--- config.mk ---
export PLATFORM = asap7
export DESIGN_NAME = mc_control_fsm_flat
export DESIGN_NICKNAME = d
export VERILOG_FILES = /design/src/rtl/mc_control_fsm_if.sv /design/src/rtl/mc_control_fsm.sv /design/src/flat_wrapper.sv
export SDC_FILE = /design/constraint.sdc
export NUM_CORES = 1
export LEC_CHECK = 0
export BUFFER_PORTS_ARGS = -buffer_cell BUFx2_ASAP7_75t_R
export CAP_MARGIN = 20
export CORE_ASPECT_RATIO = 0.7
export CORE_MARGIN = 0.75
export CORE_UTILIZATION = 55
export CORNER = BC
export DETAILED_ROUTE_END_ITERATION = 7
export PLACE_DENSITY = 0.84
export SETUP_SLACK_MARGIN = 20.0
export SYNTH_ARGS = -nofsm -noshare
export SYNTH_HDL_FRONTEND = slang
export SYNTH_SLANG_ARGS = --single-unit
--- constraint.sdc ---
# times in ps, capacitances in fF
create_clock -name clk -period 440 [get_ports clk]
set_input_delay 44 -clock clk [delete_from_list [all_inputs] [get_ports clk]]
set_output_delay 44 -clock clk [all_outputs]
set_load 0.5 [all_outputs]
--- src/rtl/mc_control_fsm_if.sv ---
// mc_control_fsm_if: bundle between the multicycle control FSM and the
// 8-bit CPU datapath / memory.
//
// Signals
//   ir, zero        datapath -> control: instruction register, registered ALU zero flag
//   mem_ready       memory   -> control: current access completes this cycle
//   mem_req/mem_we  control  -> memory : access request, 1 = write
//   addrsel..alu_op control  -> datapath mux selects and ALU operation
//   pc_write..reg_write control -> datapath write strobes
//   halted, state   control  -> observers: halt flag and current state code
//
// Handshake: mem_req (with mem_we and addrsel) is a request that stays
// asserted and stable until a cycle in which mem_ready is high; the access
// completes in exactly that cycle, and the load strobes tied to it
// (ir_write, pc_write in FETCH, mdr_write) pulse only in that cycle.
// mem_ready seen while no request is pending has no effect.
//
// Modports: master = control unit, slave = datapath/memory side.
interface mc_control_fsm_if;
  logic [7:0] ir;
  logic       zero;
  logic       mem_ready;
  logic       mem_req;
  logic       mem_we;
  logic       addrsel;
  logic       opa_sel;
  logic       reg_in;
  logic       alu1;
  logic [2:0] alu2;
  logic [1:0] alu_op;
  logic       pc_write;
  logic       pc_src;
  logic       ir_write;
  logic       mdr_write;
  logic       reg_write;
  logic       halted;
  logic [3:0] state;

  modport master (
    input  ir, zero, mem_ready,
    output mem_req, mem_we, addrsel, opa_sel, reg_in, alu1, alu2, alu_op,
           pc_write, pc_src, ir_write, mdr_write, reg_write, halted, state
  );

  modport slave (
    output ir, zero, mem_ready,
    input  mem_req, mem_we, addrsel, opa_sel, reg_in, alu1, alu2, alu_op,
           pc_write, pc_src, ir_write, mdr_write, reg_write, halted, state
  );
endinterface

--- src/rtl/mc_control_fsm.sv ---
// mc_control_fsm: multicycle control unit for the 8-bit CPU.
// Decodes the instruction register and drives every datapath select and
// write enable once per cycle, and runs the request/ready handshake with
// instruction/data memory.
//
// Ports
//   clk    in  system clock, rising edge
//   reset  in  asynchronous, active-high; forces FETCH
//   bus    mc_control_fsm_if.master (see interface header for signal list)
//
// Moore outputs are registered: they are computed from the next state and
// loaded on the same edge as the state register, so they are glitch-free and
// line up with the state code. The strobes that depend on mem_ready or zero
// in the current cycle (ir_write, pc_write, mdr_write) are decoded
// combinationally from the current state.
module mc_control_fsm (
  input  logic              clk,
  input  logic              reset,
  mc_control_fsm_if.master  bus
);

  typedef enum logic [3:0] {
    S_FETCH    = 4'd0,
    S_DECODE   = 4'd1,
    S_EXEC_R   = 4'd2,
    S_EXEC_I   = 4'd3,
    S_EXEC_ORI = 4'd4,
    S_WB_ALU   = 4'd5,
    S_MEM_RD   = 4'd6,
    S_WB_MEM   = 4'd7,
    S_MEM_WR   = 4'd8,
    S_BRANCH   = 4'd9,
    S_HALT     = 4'd15
  } state_e;

  typedef enum logic [3:0] {
    OP_ADD, OP_SUB, OP_NAND, OP_LOAD, OP_STORE,
    OP_BZ, OP_BNZ, OP_ADDI, OP_ORI, OP_ILL
  } op_e;

  typedef struct packed {
    logic       mem_req;
    logic       mem_we;
    logic       addrsel;
    logic       opa_sel;
    logic       reg_in;
    logic       alu1;
    logic [2:0] alu2;
    logic [1:0] alu_op;
    logic       pc_src;
    logic       reg_write;
    logic       halted;
  } moore_t;

  state_e state_q, state_d;
  moore_t out_q;
  op_e    op;

  // Upper IR bits carry register numbers and immediates consumed by the
  // datapath only; the opcode lives in the low nibble.
  logic unused_ir_hi;
  assign unused_ir_hi = ^bus.ir[7:4];

  // Full low-nibble opcodes take priority over the 3-bit immediate forms.
  function automatic op_e decode_op(input logic [3:0] lo);
    op_e r;
    case (lo)
      4'b0100: r = OP_ADD;
      4'b0110: r = OP_SUB;
      4'b1000: r = OP_NAND;
      4'b0000: r = OP_LOAD;
      4'b0010: r = OP_STORE;
      4'b0101: r = OP_BZ;
      4'b1001: r = OP_BNZ;
      default: begin
        case (lo[2:0])
          3'b011:  r = OP_ADDI;
          3'b111:  r = OP_ORI;
          default: r = OP_ILL;
        endcase
      end
    endcase
    return r;
  endfunction

  function automatic moore_t moore_of(input state_e s, input op_e o);
    moore_t m;
    m = '0;
    case (s)
      S_FETCH: begin
        m.mem_req = 1'b1;
        m.alu2    = 3'b001;
      end
      S_DECODE: begin
        m.alu2 = 3'b010;                 // ALUout <= PC + Imm4 (branch target)
      end
      S_EXEC_R: begin
        m.alu1   = 1'b1;
        m.alu2   = 3'b000;
        m.alu_op = (o == OP_SUB)  ? 2'b01 :
                   (o == OP_NAND) ? 2'b10 : 2'b00;
      end
      S_EXEC_I: begin
        m.alu1 = 1'b1;
        m.alu2 = 3'b100;
      end
      S_EXEC_ORI: begin
        m.opa_sel = 1'b1;
        m.alu1    = 1'b1;
        m.alu2    = 3'b011;
        m.alu_op  = 2'b11;
      end
      S_WB_ALU: begin
        m.reg_write = 1'b1;
        m.opa_sel   = (o == OP_ORI);     // ORI result always goes to r1
      end
      S_MEM_RD: begin
        m.mem_req = 1'b1;
        m.addrsel = 1'b1;
      end
      S_WB_MEM: begin
        m.reg_write = 1'b1;
        m.reg_in    = 1'b1;
      end
      S_MEM_WR: begin
        m.mem_req = 1'b1;
        m.mem_we  = 1'b1;
        m.addrsel = 1'b1;
      end
      S_BRANCH: m.pc_src = 1'b1;
      S_HALT:   m.halted = 1'b1;
      default:  m = '0;
    endcase
    return m;
  endfunction

  always_comb begin
    op = decode_op(bus.ir[3:0]);
  end

  always_comb begin
    state_d = state_q;
    case (state_q)
      S_FETCH:  if (bus.mem_ready) state_d = S_DECODE;
      S_DECODE: begin
        case (op)
          OP_ADD, OP_SUB, OP_NAND: state_d = S_EXEC_R;
          OP_ADDI:                 state_d = S_EXEC_I;
          OP_ORI:                  state_d = S_EXEC_ORI;
          OP_LOAD:                 state_d = S_MEM_RD;
          OP_STORE:                state_d = S_MEM_WR;
          OP_BZ, OP_BNZ:           state_d = S_BRANCH;
          default:                 state_d = S_HALT;
        endcase
      end
      S_EXEC_R, S_EXEC_I, S_EXEC_ORI: state_d = S_WB_ALU;
      S_WB_ALU, S_WB_MEM, S_BRANCH:   state_d = S_FETCH;
      S_MEM_RD: if (bus.mem_ready) state_d = S_WB_MEM;
      S_MEM_WR: if (bus.mem_ready) state_d = S_FETCH;
      S_HALT:   state_d = S_HALT;
      default:  state_d = S_FETCH;       // unused codes recover to FETCH
    endcase
  end

  always_ff @(posedge clk or posedge reset) begin
    if (reset) begin
      state_q <= S_FETCH;
      out_q   <= moore_of(S_FETCH, OP_ILL);
    end else begin
      state_q <= state_d;
      out_q   <= moore_of(state_d, op);
    end
  end

  // Completion strobes: gated by reset so an access abandoned by an
  // asynchronous reset never fires a write.
  logic fetch_done, branch_take;
  assign fetch_done  = !reset && (state_q == S_FETCH) && bus.mem_ready;
  assign branch_take = !reset && (state_q == S_BRANCH) &&
                       ((op == OP_BZ) ? bus.zero : !bus.zero);

  assign bus.ir_write  = fetch_done;
  assign bus.pc_write  = fetch_done || branch_take;
  assign bus.mdr_write = !reset && (state_q == S_MEM_RD) && bus.mem_ready;

  assign bus.mem_req   = out_q.mem_req;
  assign bus.mem_we    = out_q.mem_we;
  assign bus.addrsel   = out_q.addrsel;
  assign bus.opa_sel   = out_q.opa_sel;
  assign bus.reg_in    = out_q.reg_in;
  assign bus.alu1      = out_q.alu1;
  assign bus.alu2      = out_q.alu2;
  assign bus.alu_op    = out_q.alu_op;
  assign bus.pc_src    = out_q.pc_src;
  assign bus.reg_write = out_q.reg_write;
  assign bus.halted    = out_q.halted;
  assign bus.state     = state_q;

endmodule
--- src/flat_wrapper.sv ---
// flat-port wrapper written by rule: the top's interface ports become plain ports
module mc_control_fsm_flat 
  (clk, reset, bus_ir, bus_zero, bus_mem_ready, bus_mem_req, bus_mem_we, bus_addrsel, bus_opa_sel, bus_reg_in, bus_alu1, bus_alu2, bus_alu_op, bus_pc_write, bus_pc_src, bus_ir_write, bus_mdr_write, bus_reg_write, bus_halted, bus_state);
  mc_control_fsm_if bus_i ();
  input  logic clk;
  input  logic reset;
  input wire logic [$bits(bus_i.ir)-1:0] bus_ir;
  input wire logic [$bits(bus_i.zero)-1:0] bus_zero;
  input wire logic [$bits(bus_i.mem_ready)-1:0] bus_mem_ready;
  output wire logic [$bits(bus_i.mem_req)-1:0] bus_mem_req;
  output wire logic [$bits(bus_i.mem_we)-1:0] bus_mem_we;
  output wire logic [$bits(bus_i.addrsel)-1:0] bus_addrsel;
  output wire logic [$bits(bus_i.opa_sel)-1:0] bus_opa_sel;
  output wire logic [$bits(bus_i.reg_in)-1:0] bus_reg_in;
  output wire logic [$bits(bus_i.alu1)-1:0] bus_alu1;
  output wire logic [$bits(bus_i.alu2)-1:0] bus_alu2;
  output wire logic [$bits(bus_i.alu_op)-1:0] bus_alu_op;
  output wire logic [$bits(bus_i.pc_write)-1:0] bus_pc_write;
  output wire logic [$bits(bus_i.pc_src)-1:0] bus_pc_src;
  output wire logic [$bits(bus_i.ir_write)-1:0] bus_ir_write;
  output wire logic [$bits(bus_i.mdr_write)-1:0] bus_mdr_write;
  output wire logic [$bits(bus_i.reg_write)-1:0] bus_reg_write;
  output wire logic [$bits(bus_i.halted)-1:0] bus_halted;
  output wire logic [$bits(bus_i.state)-1:0] bus_state;
  assign bus_i.ir = bus_ir;
  assign bus_i.zero = bus_zero;
  assign bus_i.mem_ready = bus_mem_ready;
  assign bus_mem_req = bus_i.mem_req;
  assign bus_mem_we = bus_i.mem_we;
  assign bus_addrsel = bus_i.addrsel;
  assign bus_opa_sel = bus_i.opa_sel;
  assign bus_reg_in = bus_i.reg_in;
  assign bus_alu1 = bus_i.alu1;
  assign bus_alu2 = bus_i.alu2;
  assign bus_alu_op = bus_i.alu_op;
  assign bus_pc_write = bus_i.pc_write;
  assign bus_pc_src = bus_i.pc_src;
  assign bus_ir_write = bus_i.ir_write;
  assign bus_mdr_write = bus_i.mdr_write;
  assign bus_reg_write = bus_i.reg_write;
  assign bus_halted = bus_i.halted;
  assign bus_state = bus_i.state;
  mc_control_fsm u_core (.clk(clk), .reset(reset), .bus(bus_i));
endmodule
## Yosys cells after proc, flatten, opt, wreduce, memory -nomap -nowiden

Memory sizes are Yosys's and may differ from the RTL's.
Index checks and enable logic that the tools add are counted.

| operators by class | value |
|---|---|
| equality and inequality tests | 30 |
| multiplexer cells | 20 |
| reductions and logical operators | 17 |

Operators with widths:

| operator | count |
|---|---|
| 4-bit by 3-bit equality test with 1-bit output (second input constant) | 10 |
| 4-bit equality test (second input constant) | 9 |
| 4-bit one-hot mux with 7 select lines | 1 |
| 4-bit by 2-bit equality test with 1-bit output (second input constant) | 6 |
| 4-bit one-hot mux with 6 select lines | 1 |
| 4-bit by 1-bit equality test with 1-bit output (second input constant) | 3 |
| 4-bit logical NOT | 3 |
| 4-bit two-way mux | 3 |
| 3-bit one-hot mux with 4 select lines | 1 |
| 1-bit two-way mux | 9 |
| 3-bit OR reduction | 3 |
| 4-bit one-hot mux with 2 select lines | 1 |
| 1-bit logical AND | 6 |
| 2-bit two-way mux | 2 |
| 2-bit one-hot mux with 2 select lines | 1 |
| 2-bit OR reduction | 2 |
| 3-bit by 2-bit equality test with 1-bit output (second input constant) | 1 |
| 3-bit equality test (second input constant) | 1 |
| 1-bit logical NOT | 2 |
| 1-bit one-hot mux with 2 select lines | 1 |
| 1-bit logical OR | 1 |

| word-level totals | value |
|---|---|
| bits in read-only memories | 64 |
| input bits | 12 |
| logic and storage cells | 80 |
| register bits | 18 |
| output and inout port bits | 21 |
| memories kept | 1 |

Memories:

| name | depth | bits a word | rd ports | clocked after memory_dff | write ports | RTL line | text |
|---|---|---|---|---|---|---|---|
| (name not given) | 16 | 4 | 1 | 0 | 0 | mc_control_fsm.sv:146 | `case (op)` |

## Logic depth before layout (Yosys ltp)

Gate-level depths: netlist (run 1).
An unclocked memory read counts as a cell.

| depth | value |
|---|---|
| depth in word-level cells | 8 |
| depth in mapped cells | 8 |
| depth with buffers taken out | 7 |

## Least setup slack after synthesis (run 1)

Ideal clock, no wire load.

| timing path | value |
|---|---|
| path type | register to register |
| start point | register u_core.state_q[1], in the netlist u_core.bus.state[1] |
| end point | register u_core.out_q (netlist bit u_core.bus.alu_op[1]) |
| required time | 425.4 ps |
| buffers on the path | 1 |
| setup time | 14.6 ps |
| slack | 240.0 ps |
| arrival time | 185.4 ps |
| stages on the path, launching flop included | 8 |
| period minus slack after synthesis | 200.0 ps |
| cell sequence | DFFASRHQNx1 > INVx2 > OR4x1 > INVx2 > AO32x1 > BUFx6f > AND4x1 > AO21x2 |

| on the way | value |
|---|---|
| longest elaborated chain between the ends | 5 |
| elaborated cells between the ends (all ways) | 16 |
| those cells by class | 9 x eq/ne; 5 x mux; 2 x reduce/logical |

RTL lines:

| item | RTL line | text |
|---|---|---|
| start: declaration | mc_control_fsm.sv:55 | `state_e state_q, state_d;` |
| start signal: assignment | mc_control_fsm.sv:170 | `state_q <= state_d;` |
| 4-bit by 2-bit equality test with 1-bit output or 4-bit by 3-bit equality test with 1-bit output (tied branches) | mc_control_fsm.sv:143 | `case (state_q)` |
| 3-bit OR reduction | mc_control_fsm.sv:143 |  |
| 4-bit one-hot mux with 6 select lines * | mc_control_fsm.sv:143 |  |
| named net u_core.state_d[1] | mc_control_fsm.sv:55 |  |
| 4-bit by 3-bit equality test with 1-bit output or 4-bit by 2-bit equality test with 1-bit output (tied branches) | mc_control_fsm.sv:89 | `case (s)` |
| 2-bit one-hot mux with 2 select lines * | mc_control_fsm.sv:89 |  |
| end signal: assignment | mc_control_fsm.sv:168 | `out_q <= moore_of(S_FETCH, OP_ILL);` |
| end signal: assignment | mc_control_fsm.sv:171 | `out_q <= moore_of(state_d, op);` |
| end: declaration | mc_control_fsm.sv:56 | `moore_t out_q;` |

Mark *: on every way through the listed nets, which the timed path passes. The rest lies on a longest branch.

## Worst setup path after layout (run 1)

| timing path | value |
|---|---|
| start point | register u_core.state_q[3], in the netlist u_core.bus.state[3] |
| end point | register u_core.out_q (netlist bit u_core.bus.alu_op[0]) |

| on the way | value |
|---|---|
| longest elaborated chain between the ends | 5 |
| elaborated cells between the ends (all ways) | 16 |
| those cells by class | 9 x eq/ne; 5 x mux; 2 x reduce/logical |

RTL lines:

| item | RTL line |
|---|---|
| 4-bit by 2-bit equality test with 1-bit output or 4-bit by 3-bit equality test with 1-bit output (tied branches) | mc_control_fsm.sv:143 |
| 3-bit OR reduction | mc_control_fsm.sv:143 |
| 4-bit one-hot mux with 6 select lines * | mc_control_fsm.sv:143 |
| 4-bit by 3-bit equality test with 1-bit output or 4-bit by 2-bit equality test with 1-bit output (tied branches) | mc_control_fsm.sv:89 |
| 2-bit one-hot mux with 2 select lines * | mc_control_fsm.sv:89 |

Every way passes the cells marked *; elsewhere a longest branch is shown, timed or not.

==> impl_metrics.tcl, run 1 <==
set metrics [dict create \
    synthToLayoutAreaGrowth_pct 22.9 \
    synthMostInstantiatedCell "INVx1" \
    cp.depth 6 \
    io_pins 33 \
    multi_input_area_um2 6.72 \
    clock_skew_ps 2.89 \
    cts_buffers 3 \
    synthCells 119 \
    cp-start-kind "flip-flop" \
    grt_usage_pct 7.79 \
    die_h_um 5.94 \
    drc_errors 0 \
    synth.distinct_cells 28 \
    crit_required_ps 460 \
    drt-initial-drc-count 45 \
    drtAntennaViolNets 0 \
    hold_buffers 0 \
    num_antenna_cells 0 \
    grt_max_degree 22 \
    core-area_um2 27.3 \
    fin_ws_ps 208 \
    reg2reg_depth 6 \
    dpl.hpwl_um 216 \
    start_util_pct 56.8 \
    routed-wl-m3_um 136 \
    slew_violations 0 \
    final_util_pct 69.9 \
    clk_latency_ps 33 \
    power_density_nw_per_um2 17500 \
    synthTopCellsByCount "INVx1 (23), DFFASRHQNx1 (18), AND3x1 (12)" \
    avgSynthCellArea_um2 0.130 \
    crit_end "u_core.bus.alu_op[0]$_DFF_PP0_" \
    grt_pass1_vias 1099 \
    crit_start "u_core.bus.state[3]$_DFF_PP0_" \
    timing.rr.end "u_core.bus.alu_op[0]$_DFF_PP0_" \
    total_leakage_power_nw 9.18 \
    yosysWarnings 1 \
    cpMaxStageDelayCell "DFFASRHQNx1" \
    fin_cells 195 \
    finalSetupViolations 0 \
    synth.area.top_cells "DFFASRHQNx1 (44%), AND3x1 (6.8%), INVx1 (6.5%), AND2x2 (4.5%), AO21x1 (3.9%)" \
    ys_ff_latch 18 \
    slowest_delay_ps 73 \
    yosysTopAreaCellShare_pct 44.0 \
    critPathKind "reg2reg" \
    design_area_um2 19.1 \
    critPathMaxFanout 8 \
    yosysSeqAreaShare_pct 44.0 \
    nets 176 \
    die_area_um2 46.6 \
    fillers 149 \
    min_period_ps 232 \
    crit_buf_inv 2 \
    status "completed" \
    r2r_setup_slack_ps 208 \
    synthFlopType "DFFASRHQNx1" \
    crit_chain "INVx6 > OR4x1 > INVx2 > AO32x1 > AND4x1 > AO21x2" \
    die_width_um 7.85 \
    syn_area_um2 15.5 \
    cts_resized 0 \
    post-route-period-util_pct 52.7 \
    setup_tns_ps 0 \
    drt-m2-wl_um 86 \
    synth_top_cell_by_area "DFFASRHQNx1" \
    async_flop_share_pct 100 \
    wl_um 263 \
    hold_viol 0 \
    cts_htree_levels 1 \
    rows 16 \
    cts_setup_buffers 0 \
    fmax_ghz 4.31 \
    dp.cells 191 \
    clkTransAtPathRegs_ps 23 \
    end_kind "flip-flop" \
    cp.arrival_ps 252 \
    drtPass1Iterations 3 \
    cts_buffer_depth 2 \
    crit_family "flip-flops" \
    top_layer_used "M5" \
    max_slew.worst_pin.slew_ps 130 \
    io_buffer_count 28 \
    grt-ovfl-total 0 \
    dp_slack_ps 216 \
    wl_m4_um 31 \
    r2r-start "u_core.bus.state[3]$_DFF_PP0_" \
    placed_area_um2 18.7 \
    rsz0062_at_grt "false" \
    tritoncts "built" \
    grt_pass1_wl_um 454 \
    maxSlewHeadroom_pct 59.4 \
    via_per_inst 5.78 \
    hold_path.class "in2async" \
    vias 1127 \
    wl_per_cell_um 1.35 \
    register_area_um2 6.82 \
    place_congestion 0.485 \
    vdd_drop_max_mv 3.61 \
    clkSinkCount 18 \
    drv_cap 0 \
    drive_above_1_share_pct 38.0 \
    root_buffer "BUFx2" \
]
metal layers:
metal	track usage, %	vias up
M2	16.5	600
M4	3.24	16
M3	16.5	65
M6	0	0
M5	1.67	0
M7	0	-
M1	-	446
worst min-delay path by stage:
| stage | start | end | slack [ps] |
|---|---|---|---|
| after CTS | reset | u_core.bus.pc_src$_DFF_PP0_ | 38 |
| after detailed placement | reset | u_core.bus.halted$_DFF_PP0_ | 76 |
| after floorplan | bus_ir[1] | u_core.bus.opa_sel$_DFF_PP0_ | 57 |
| after global routing | reset | u_core.bus.pc_src$_DFF_PP0_ | 40 |
| final | reset | u_core.bus.halted$_DFF_PP0_ | 38 |
| after global placement | reset | u_core.bus.halted$_DFF_PP0_ | 74 |
placed cells by master (no fill, tap or decap):
master,count
AND3x1,12
DFFASRHQNx1,18
NOR3x2,1
OR3x1,5
INVx3,1
AOI21x1,2
OR2x2,2
INVx1,23
NAND2x2,1
OA22x2,1
AO32x1,1
NAND2x1,3
TIEHIx1,18
OAI21x1,1
BUFx8,1
OA211x2,2
AND4x1,2
INVx6,1
AO21x1,7
AO22x1,1
AND2x2,8
NOR2x1,6
AO21x2,2
BUFx2,31
INVx2,3
XNOR2x2,2
OA21x2,6
OR4x1,2
cell families after synthesis:
logic type      Yosys count  share of synthesized area (%)
buf+inv                  33                           12.4
xor+xnor                  2                           2.07
flops                    18                           44.0
simple gates             42                           25.8
compound gates           23                           15.5
other cells               1                          0.282
flip-flops by register name, summed over array words and instances (netlist names):
signal,flops
u_core.bus.addrsel,1
u_core.bus.alu1,1
u_core.bus.alu2,3
u_core.bus.alu_op,2
u_core.bus.halted,1
u_core.bus.mem_req,1
u_core.bus.mem_we,1
u_core.bus.opa_sel,1
u_core.bus.pc_src,1
u_core.bus.reg_in,1
u_core.bus.reg_write,1
u_core.bus.state,4
layout make-up:
class / count / area share, %
clock buffers: 4 / 2.06
inverters: 28 / 7.19
multi-input cells: 67 / 35.2
flip-flops and latches: 18 / 35.8
well taps: 32 / 4.89
tie cells: 18 / 4.13
repair buffers: 28 / 10.7
power breakdown:
| group | internal [mW] | total [mW] | switching [mW] |
|---|---|---|---|
| sequential | 0.0862 | 0.109 | 0.0225 |
| combinational | 0.0948 | 0.188 | 0.0928 |
| clock | 0.0194 | 0.0379 | 0.0185 |
| total | 0.200 | 0.334 | 0.134 |
worst reg2reg max path, stage by stage, from the launching register on:
cell	delay, ps
DFFASRHQNx1	73
INVx6	12
OR4x1	38
INVx2	11
AO32x1	38
AND4x1	30
AO21x2	17
through the flow:
stage / hold WS [ps] / power (mW)
after floorplan: 57.2 / 0.267
after global placement: 74.0 / 0.293
after detailed placement: 75.8 / 0.297
after CTS: 38.1 / 0.334
after global routing: 39.7 / 0.348
final: 37.6 / 0.334
No activity file was read; power rests on OpenSTA's default activity.
==> run 2: changes to the inputs <==
--- a/config.mk
+++ b/config.mk
@@ -5,6 +5,7 @@
 export SDC_FILE = /design/constraint.sdc
 export NUM_CORES = 1
 export LEC_CHECK = 0
+export ABC_AREA = 1
 export BUFFER_PORTS_ARGS = -buffer_cell BUFx2_ASAP7_75t_R
 export CAP_MARGIN = 20
 export CORE_ASPECT_RATIO = 0.7
@@ -12,7 +13,7 @@
 export CORE_UTILIZATION = 55
 export CORNER = BC
 export DETAILED_ROUTE_END_ITERATION = 7
-export PLACE_DENSITY = 0.84
+export PLACE_DENSITY = 0.82
 export SETUP_SLACK_MARGIN = 20.0
 export SYNTH_ARGS = -nofsm -noshare
 export SYNTH_HDL_FRONTEND = slang
==> constraint.sdc (replaced) <==
# times in ps, capacitances in fF
create_clock -name clk -period 220 [get_ports clk]
set_input_delay 22 -clock clk [delete_from_list [all_inputs] [get_ports clk]]
set_output_delay 22 -clock clk [all_outputs]
set_load 0.5 [all_outputs]
==> run 2 against run 1 <==
  * Synthesized area up 25%
  * Clock skew fell by 0.26 ps
  * Fmax is 14% higher
  * Global-route usage up 0.25 points
  * Die area is 20% higher
  * Routed wire length up 34%
  * Total power grew to 3.0 times the previous value
  * Largest cell class is now multi-input gates
  * Highest routed layer unchanged
==> impl_metrics.tcl, run 2 <==
set metrics [dict create \
    cp-start-kind "flip-flop" \
    yosysWarnings 1 \
    grt_pass1_wl_um 563 \
    critPathMaxFanout 5 \
    crit_buf_inv 3 \
    drtPass1Iterations 2 \
    synthToLayoutAreaGrowth_pct 32.3 \
    cpMaxStageDelayCell "DFFASRHQNx1" \
    crit_top_cell "NAND2x2" \
    drtAntennaViolNets 0 \
    tritoncts "built" \
    clkSinkCount 18 \
    fmax_ghz 4.94 \
    placed_area_um2 22.8 \
    clk_latency_ps 34 \
    yosysSeqAreaShare_pct 35.1 \
    grt_usage_pct 8.04 \
    synth_top_cell_by_area "DFFASRHQNx1" \
    synth.distinct_cells 29 \
    cp.arrival_ps 224 \
    io_buffer_count 28 \
    drt-initial-drc-count 18 \
    nets 224 \
    synthMostInstantiatedCell "INVx1" \
    vias 1387 \
    finalSetupViolations 0 \
    total_leakage_power_nw 15.0 \
    end_kind "flip-flop" \
    drc_errors 0 \
    fillers 155 \
    synth.area.top_cells "DFFASRHQNx1 (35%), NOR2x2 (7.5%), NAND2x1 (6.7%), NAND2x2 (6.0%), INVx1 (5.6%)" \
    cts_buffer_depth 2 \
    synthTopCellsByCount "INVx1 (25), DFFASRHQNx1 (18), NAND2x1 (15)" \
    crit_family "simple AND/OR/NAND/NOR gates" \
    hold_viol 0 \
    avgSynthCellArea_um2 0.136 \
    place_congestion 0.498 \
    grt_max_degree 19 \
    via_per_inst 5.62 \
    die_area_um2 55.7 \
    hold_path.class "in2reg" \
    syn_area_um2 19.5 \
    slew_violations 0 \
    core-area_um2 34.4 \
    final_common_cell "BUFx2" \
    dpl.hpwl_um 255 \
    wl_um 352 \
    rows 18 \
    setup_tns_ps 0 \
    num_antenna_cells 0 \
    rsz0062_at_grt "true" \
    yosysTopAreaCellShare_pct 35.1 \
    die_width_um 8.61 \
    grt_pass1_vias 1318 \
    crit_chain "BUFx3 > NAND2x2 > INVx2 > BUFx6f > NAND2x2 > NOR2x2 > AOI21x1 > NAND2x2 > NOR2x2 > NAND2x2 > NAND2x2" \
    grt-ovfl-total 0 \
    drive_above_1_share_pct 45.0 \
    slowest_delay_ps 46 \
    vdd_drop_max_mv 9.31 \
    wl_per_cell_um 1.43 \
    root_buffer "BUFx2" \
    critPathKind "reg2reg" \
    hold_buffers 0 \
    synthCells 143 \
    final_cell_mix "BUFx2 (30), INVx1 (25), DFFASRHQNx1 (18), TIEHIx1 (18), BUFx3 (17)" \
    maxSlewHeadroom_pct 85.7 \
    drv_cap 0 \
    power_density_nw_per_um2 38900 \
    synthFlopType "DFFASRHQNx1" \
    min_period_ps 203 \
    clock_skew_ps 2.63 \
    async_flop_share_pct 100 \
    design_area_um2 25.7 \
    crit_required_ps 241 \
    max_slew.worst_pin.slew_ps 45.6 \
    post-route-period-util_pct 92.1 \
    ys_ff_latch 18 \
    start_util_pct 56.6 \
    largest_reg_flops 4 \
    cts_htree_levels 1 \
    cts_buffers 3 \
    status "completed" \
    clkTransAtPathRegs_ps 23 \
    io_pins 33 \
    die_h_um 6.48 \
]
[run 2: area by class of cell]
| type | instances | area, um^2 | area share (%) |
|---|---|---|---|
| clock buffers | 4 | 0.394 | 1.53 |
| inverters | 34 | 1.81 | 7.03 |
| multi-input cells | 83 | 9.96 | 38.7 |
| flip-flops and latches | 18 | 6.82 | 26.5 |
| well taps | 36 | 1.05 | 4.08 |
| tie cells | 18 | 0.787 | 3.06 |
| repair buffers | 54 | 4.91 | 19.1 |
[run 2: metal layers]
metal / up-vias / routed length [um] / global-route usage [%] / share of wire, %
M7: - / 0 / 0 / 0
M6: 0 / 0 / 0 / 0
M5: 0 / 8 / 1.77 / 2.3
M4: 19 / 28 / 2.82 / 8.0
M3: 75 / 187 / 17.9 / 53
M2: 757 / 128 / 16.4 / 36
M1: 536 / - / - / -
[run 2: worst paths after layout]
check                                                   start                              to  slack [ps]  cells past startpoint
worst max-delay path            u_core.bus.state[3]$_DFF_PP0_       u_core.bus.alu1$_DFF_PP0_          17                     11
worst min-delay path                                bus_ir[3]  u_core.bus.alu_op[0]$_DFF_PP0_          12                      3
worst max register to register  u_core.bus.state[3]$_DFF_PP0_       u_core.bus.alu1$_DFF_PP0_          17                     11
worst min register to register  u_core.bus.state[1]$_DFF_PP0_     u_core.bus.reg_in$_DFF_PP0_          80                      5
max in group asynchronous                               reset    u_core.bus.mem_req$_DFF_PP1_         173                      3
min in group asynchronous                               reset  u_core.bus.reg_write$_DFF_PP0_          14                      3
[run 2: logic make-up after synthesis]
| kind of cell | Yosys count | synth area share [%] |
|---|---|---|
| AO/OA/AOI/OAI | 14 | 7.95 |
| XOR/XNOR | 2 | 1.65 |
| buffers and inverters | 41 | 14.1 |
| flip-flops | 18 | 35.1 |
| other | 1 | 0.225 |
| AND/OR/NAND/NOR | 67 | 41.0 |
[run 2: per-stage QoR]
step           hold slack (ps)  power (mW)  worst slack (ps)  util, %  std cells
2_1_floorplan             32.7       0.688              29.9        -        160
3_3_place_gp              50.6       0.744              17.6     66.3        222
3_5_place_dp              50.8       0.752              14.6     66.3        222
4_1_cts                   11.7       0.934              19.8     72.2        240
5_1_grt                   11.0        1.04              11.1     74.9        247
6_report                  12.2        1.00              17.5     74.9        247
[run 2: power breakdown]
part / internal, mW / switching, mW
registers: 0.169 / 0.0150
logic: 0.334 / 0.405
clock network: 0.0389 / 0.0384
[run 2: what timing repair did]
action,in CTS,in global routing
pin swaps,4,5
gates resized for setup,7,5
hold endpoints to repair,0,0
endpoints found under the setup margin,8,11
setup buffers,14,7
[run 2: worst reg2reg max path, stage delays in order, from the launching register on]
cell and delay (ps):
DFFASRHQNx1 46, BUFx3 20, NAND2x2 11, INVx2 8, BUFx6f 14, NAND2x2 9
NOR2x2 11, AOI21x1 14, NAND2x2 13, NOR2x2 17, NAND2x2 16, NAND2x2 11
==> run 3: changes to the inputs <==
--- a/config.mk
+++ b/config.mk
@@ -8,9 +8,11 @@
 export ABC_AREA = 1
 export BUFFER_PORTS_ARGS = -buffer_cell BUFx2_ASAP7_75t_R
 export CAP_MARGIN = 20
+export CELL_PAD_IN_SITES_DETAIL_PLACEMENT = 0
+export CELL_PAD_IN_SITES_GLOBAL_PLACEMENT = 1
 export CORE_ASPECT_RATIO = 0.7
 export CORE_MARGIN = 0.75
-export CORE_UTILIZATION = 55
+export CORE_UTILIZATION = 43
 export CORNER = BC
 export DETAILED_ROUTE_END_ITERATION = 7
 export PLACE_DENSITY = 0.82
==> run 3 against run 2 <==
  * Critical path depth is 4 lower
  * Die area is 22% higher
  * Sequential share of layout area is 0.69 points lower
  * Design area is 2.7% higher
  * Worst setup slack better by 3.5 ps
  * Clock power is 0.6% lower
  * Utilization is 14 points lower
==> impl_metrics.tcl, run 3 (same netlist as run 2, synthesis figures left out) <==
set metrics [dict create \
    cts_buffer_depth 2 \
    min_period_ps 199 \
    die_area_um2 68.0 \
    slew_violations 0 \
    final_common_cell "BUFx2" \
    dpl.hpwl_um 260 \
    r2r-start "u_core.bus.state[2]$_DFF_PP0_" \
    die_width_um 9.54 \
    cts_htree_levels 1 \
    crit_required_ps 198 \
    vdd_drop_max_mv 10.2 \
    wl_m4_um 21 \
    synthToLayoutAreaGrowth_pct 35.8 \
    grt_max_degree 19 \
    vias 1277 \
    drive_above_1_share_pct 46.9 \
    fin_cells 251 \
    hold_start "bus_ir[3]" \
    nets 224 \
    die_h_um 7.13 \
    cp-start-kind "flip-flop" \
    hold_viol 0 \
    crit_chain "BUFx6f > NAND2x2 > INVx2 > AND3x4 > AND2x4 > AO21x1 > BUFx3" \
    crit_start "u_core.bus.state[2]$_DFF_PP0_" \
    final_cell_mix "BUFx2 (30), INVx1 (25), DFFASRHQNx1 (18), TIEHIx1 (18)" \
    grt-ovfl-total 0 \
    critPathMaxFanout 3 \
    maxSlewHeadroom_pct 87.5 \
    max_slew.worst_pin.slew_ps 39.9 \
    rows 20 \
    wl_per_cell_um 1.34 \
    drt-m2-wl_um 125 \
    total_leakage_power_nw 15.5 \
    crit_family "flip-flops" \
    crit_buf_inv 3 \
    grt_pass1_wl_um 552 \
    fmax_ghz 5.02 \
    largest_reg_flops 4 \
    tritoncts "built" \
    critPathKind "reg2out" \
    num_antenna_cells 0 \
    drtPass1Iterations 2 \
    io_pins 33 \
    hold_buffers 0 \
    drtAntennaViolNets 0 \
    start_util_pct 45.1 \
    drt-initial-drc-count 19 \
    end_kind "output pin" \
    routed-wl-m3_um 179 \
    hold_path.class "in2reg" \
    cts_buffers 3 \
    status "completed" \
    via_per_inst 5.09 \
    root_buffer "BUFx2" \
    finalSetupViolations 0 \
    clk_latency_ps 33 \
    clkSinkCount 18 \
    cpMaxStageDelayCell "DFFASRHQNx1" \
    power_density_nw_per_um2 39200 \
    slowest_delay_ps 46 \
    clkTransAtPathRegs_ps 23 \
    grt_pass1_vias 1302 \
    fillers 233 \
    rsz0062_at_grt "true" \
    wl_um 337 \
    clock_skew_ps 2.67 \
    drc_errors 0 \
    place_congestion 0.516 \
    top_layer_used "M5" \
    setup_tns_ps 0 \
    dp.cells 226 \
    core-area_um2 43.2 \
    post-route-period-util_pct 90.5 \
    drv_cap 0 \
    cp.arrival_ps 177 \
    grt_usage_pct 6.49 \
    io_buffer_count 28 \
]
run 3: final cells by class:
class / instances / area (um^2) / share of cell area, %
Multi-Input combinational cell: 83 / 10.3 / 39.1
Tap cell: 40 / 1.17 / 4.42
Inverter: 34 / 1.84 / 6.95
Timing Repair Buffer: 54 / 5.09 / 19.3
Sequential cell: 18 / 6.82 / 25.8
Clock buffer: 4 / 0.394 / 1.49
Tie cell: 18 / 0.787 / 2.98
run 3: routing by layer:
metal  vias up  GRT usage [%]
M2         678           13.7
M6           0              0
M7           -              0
M4          18           1.79
M3          46           14.1
M5           0           1.83
M1         535              -
run 3: final timing paths:
| kind | cells past startpoint | end | slack (ps) |
|---|---|---|---|
| max | 7 | bus_pc_write | 21 |
| min | 3 | u_core.bus.alu_op[0]$_DFF_PP0_ | 14 |
| min in group asynchronous | 3 | u_core.bus.reg_write$_DFF_PP0_ | 16 |
| min reg2reg | 3 | u_core.bus.reg_in$_DFF_PP0_ | 73 |
| max reg2reg | 10 | u_core.bus.opa_sel$_DFF_PP0_ | 23 |
| max in group asynchronous | 3 | u_core.bus.mem_req$_DFF_PP1_ | 175 |
run 3: tightest hold or removal path, delay by kind of cell:
kind                   cells  cell delay (ps)
AO/OA/AOI/OAI              1                6
AND/OR/NAND/NOR            1               16
buffers and inverters      1               16
run 3: what timing repair did:
action                                  4_1_cts  5_1_grt
gates resized for setup                       5       17
setup buffers                                14        7
endpoints found under the setup margin        7       11
pin swaps                                     1       15
run 3: stage by stage:
step	area (um^2)	total power [mW]	setup slack, ps	utilization [%]	hold WS (ps)
finish	26.4	1.04	21.0	61.2	13.5
global route	26.4	1.08	15.4	61.2	13.6
CTS	25.0	0.946	19.4	58.0	13.3
detailed placement	23.0	0.757	14.5	53.2	52.2
global placement	23.0	0.750	16.8	53.2	51.0
floorplan	20.2	0.688	29.9	-	32.7
run 3: where the power goes:
group	leakage [nW]	switching, mW	internal [mW]	total [mW]
Clock	0.283	0.0378	0.0389	0.0767
Sequential	1.93	0.0150	0.169	0.184
Combinational	13.3	0.417	0.358	0.775
Total	15.5	0.470	0.565	1.04
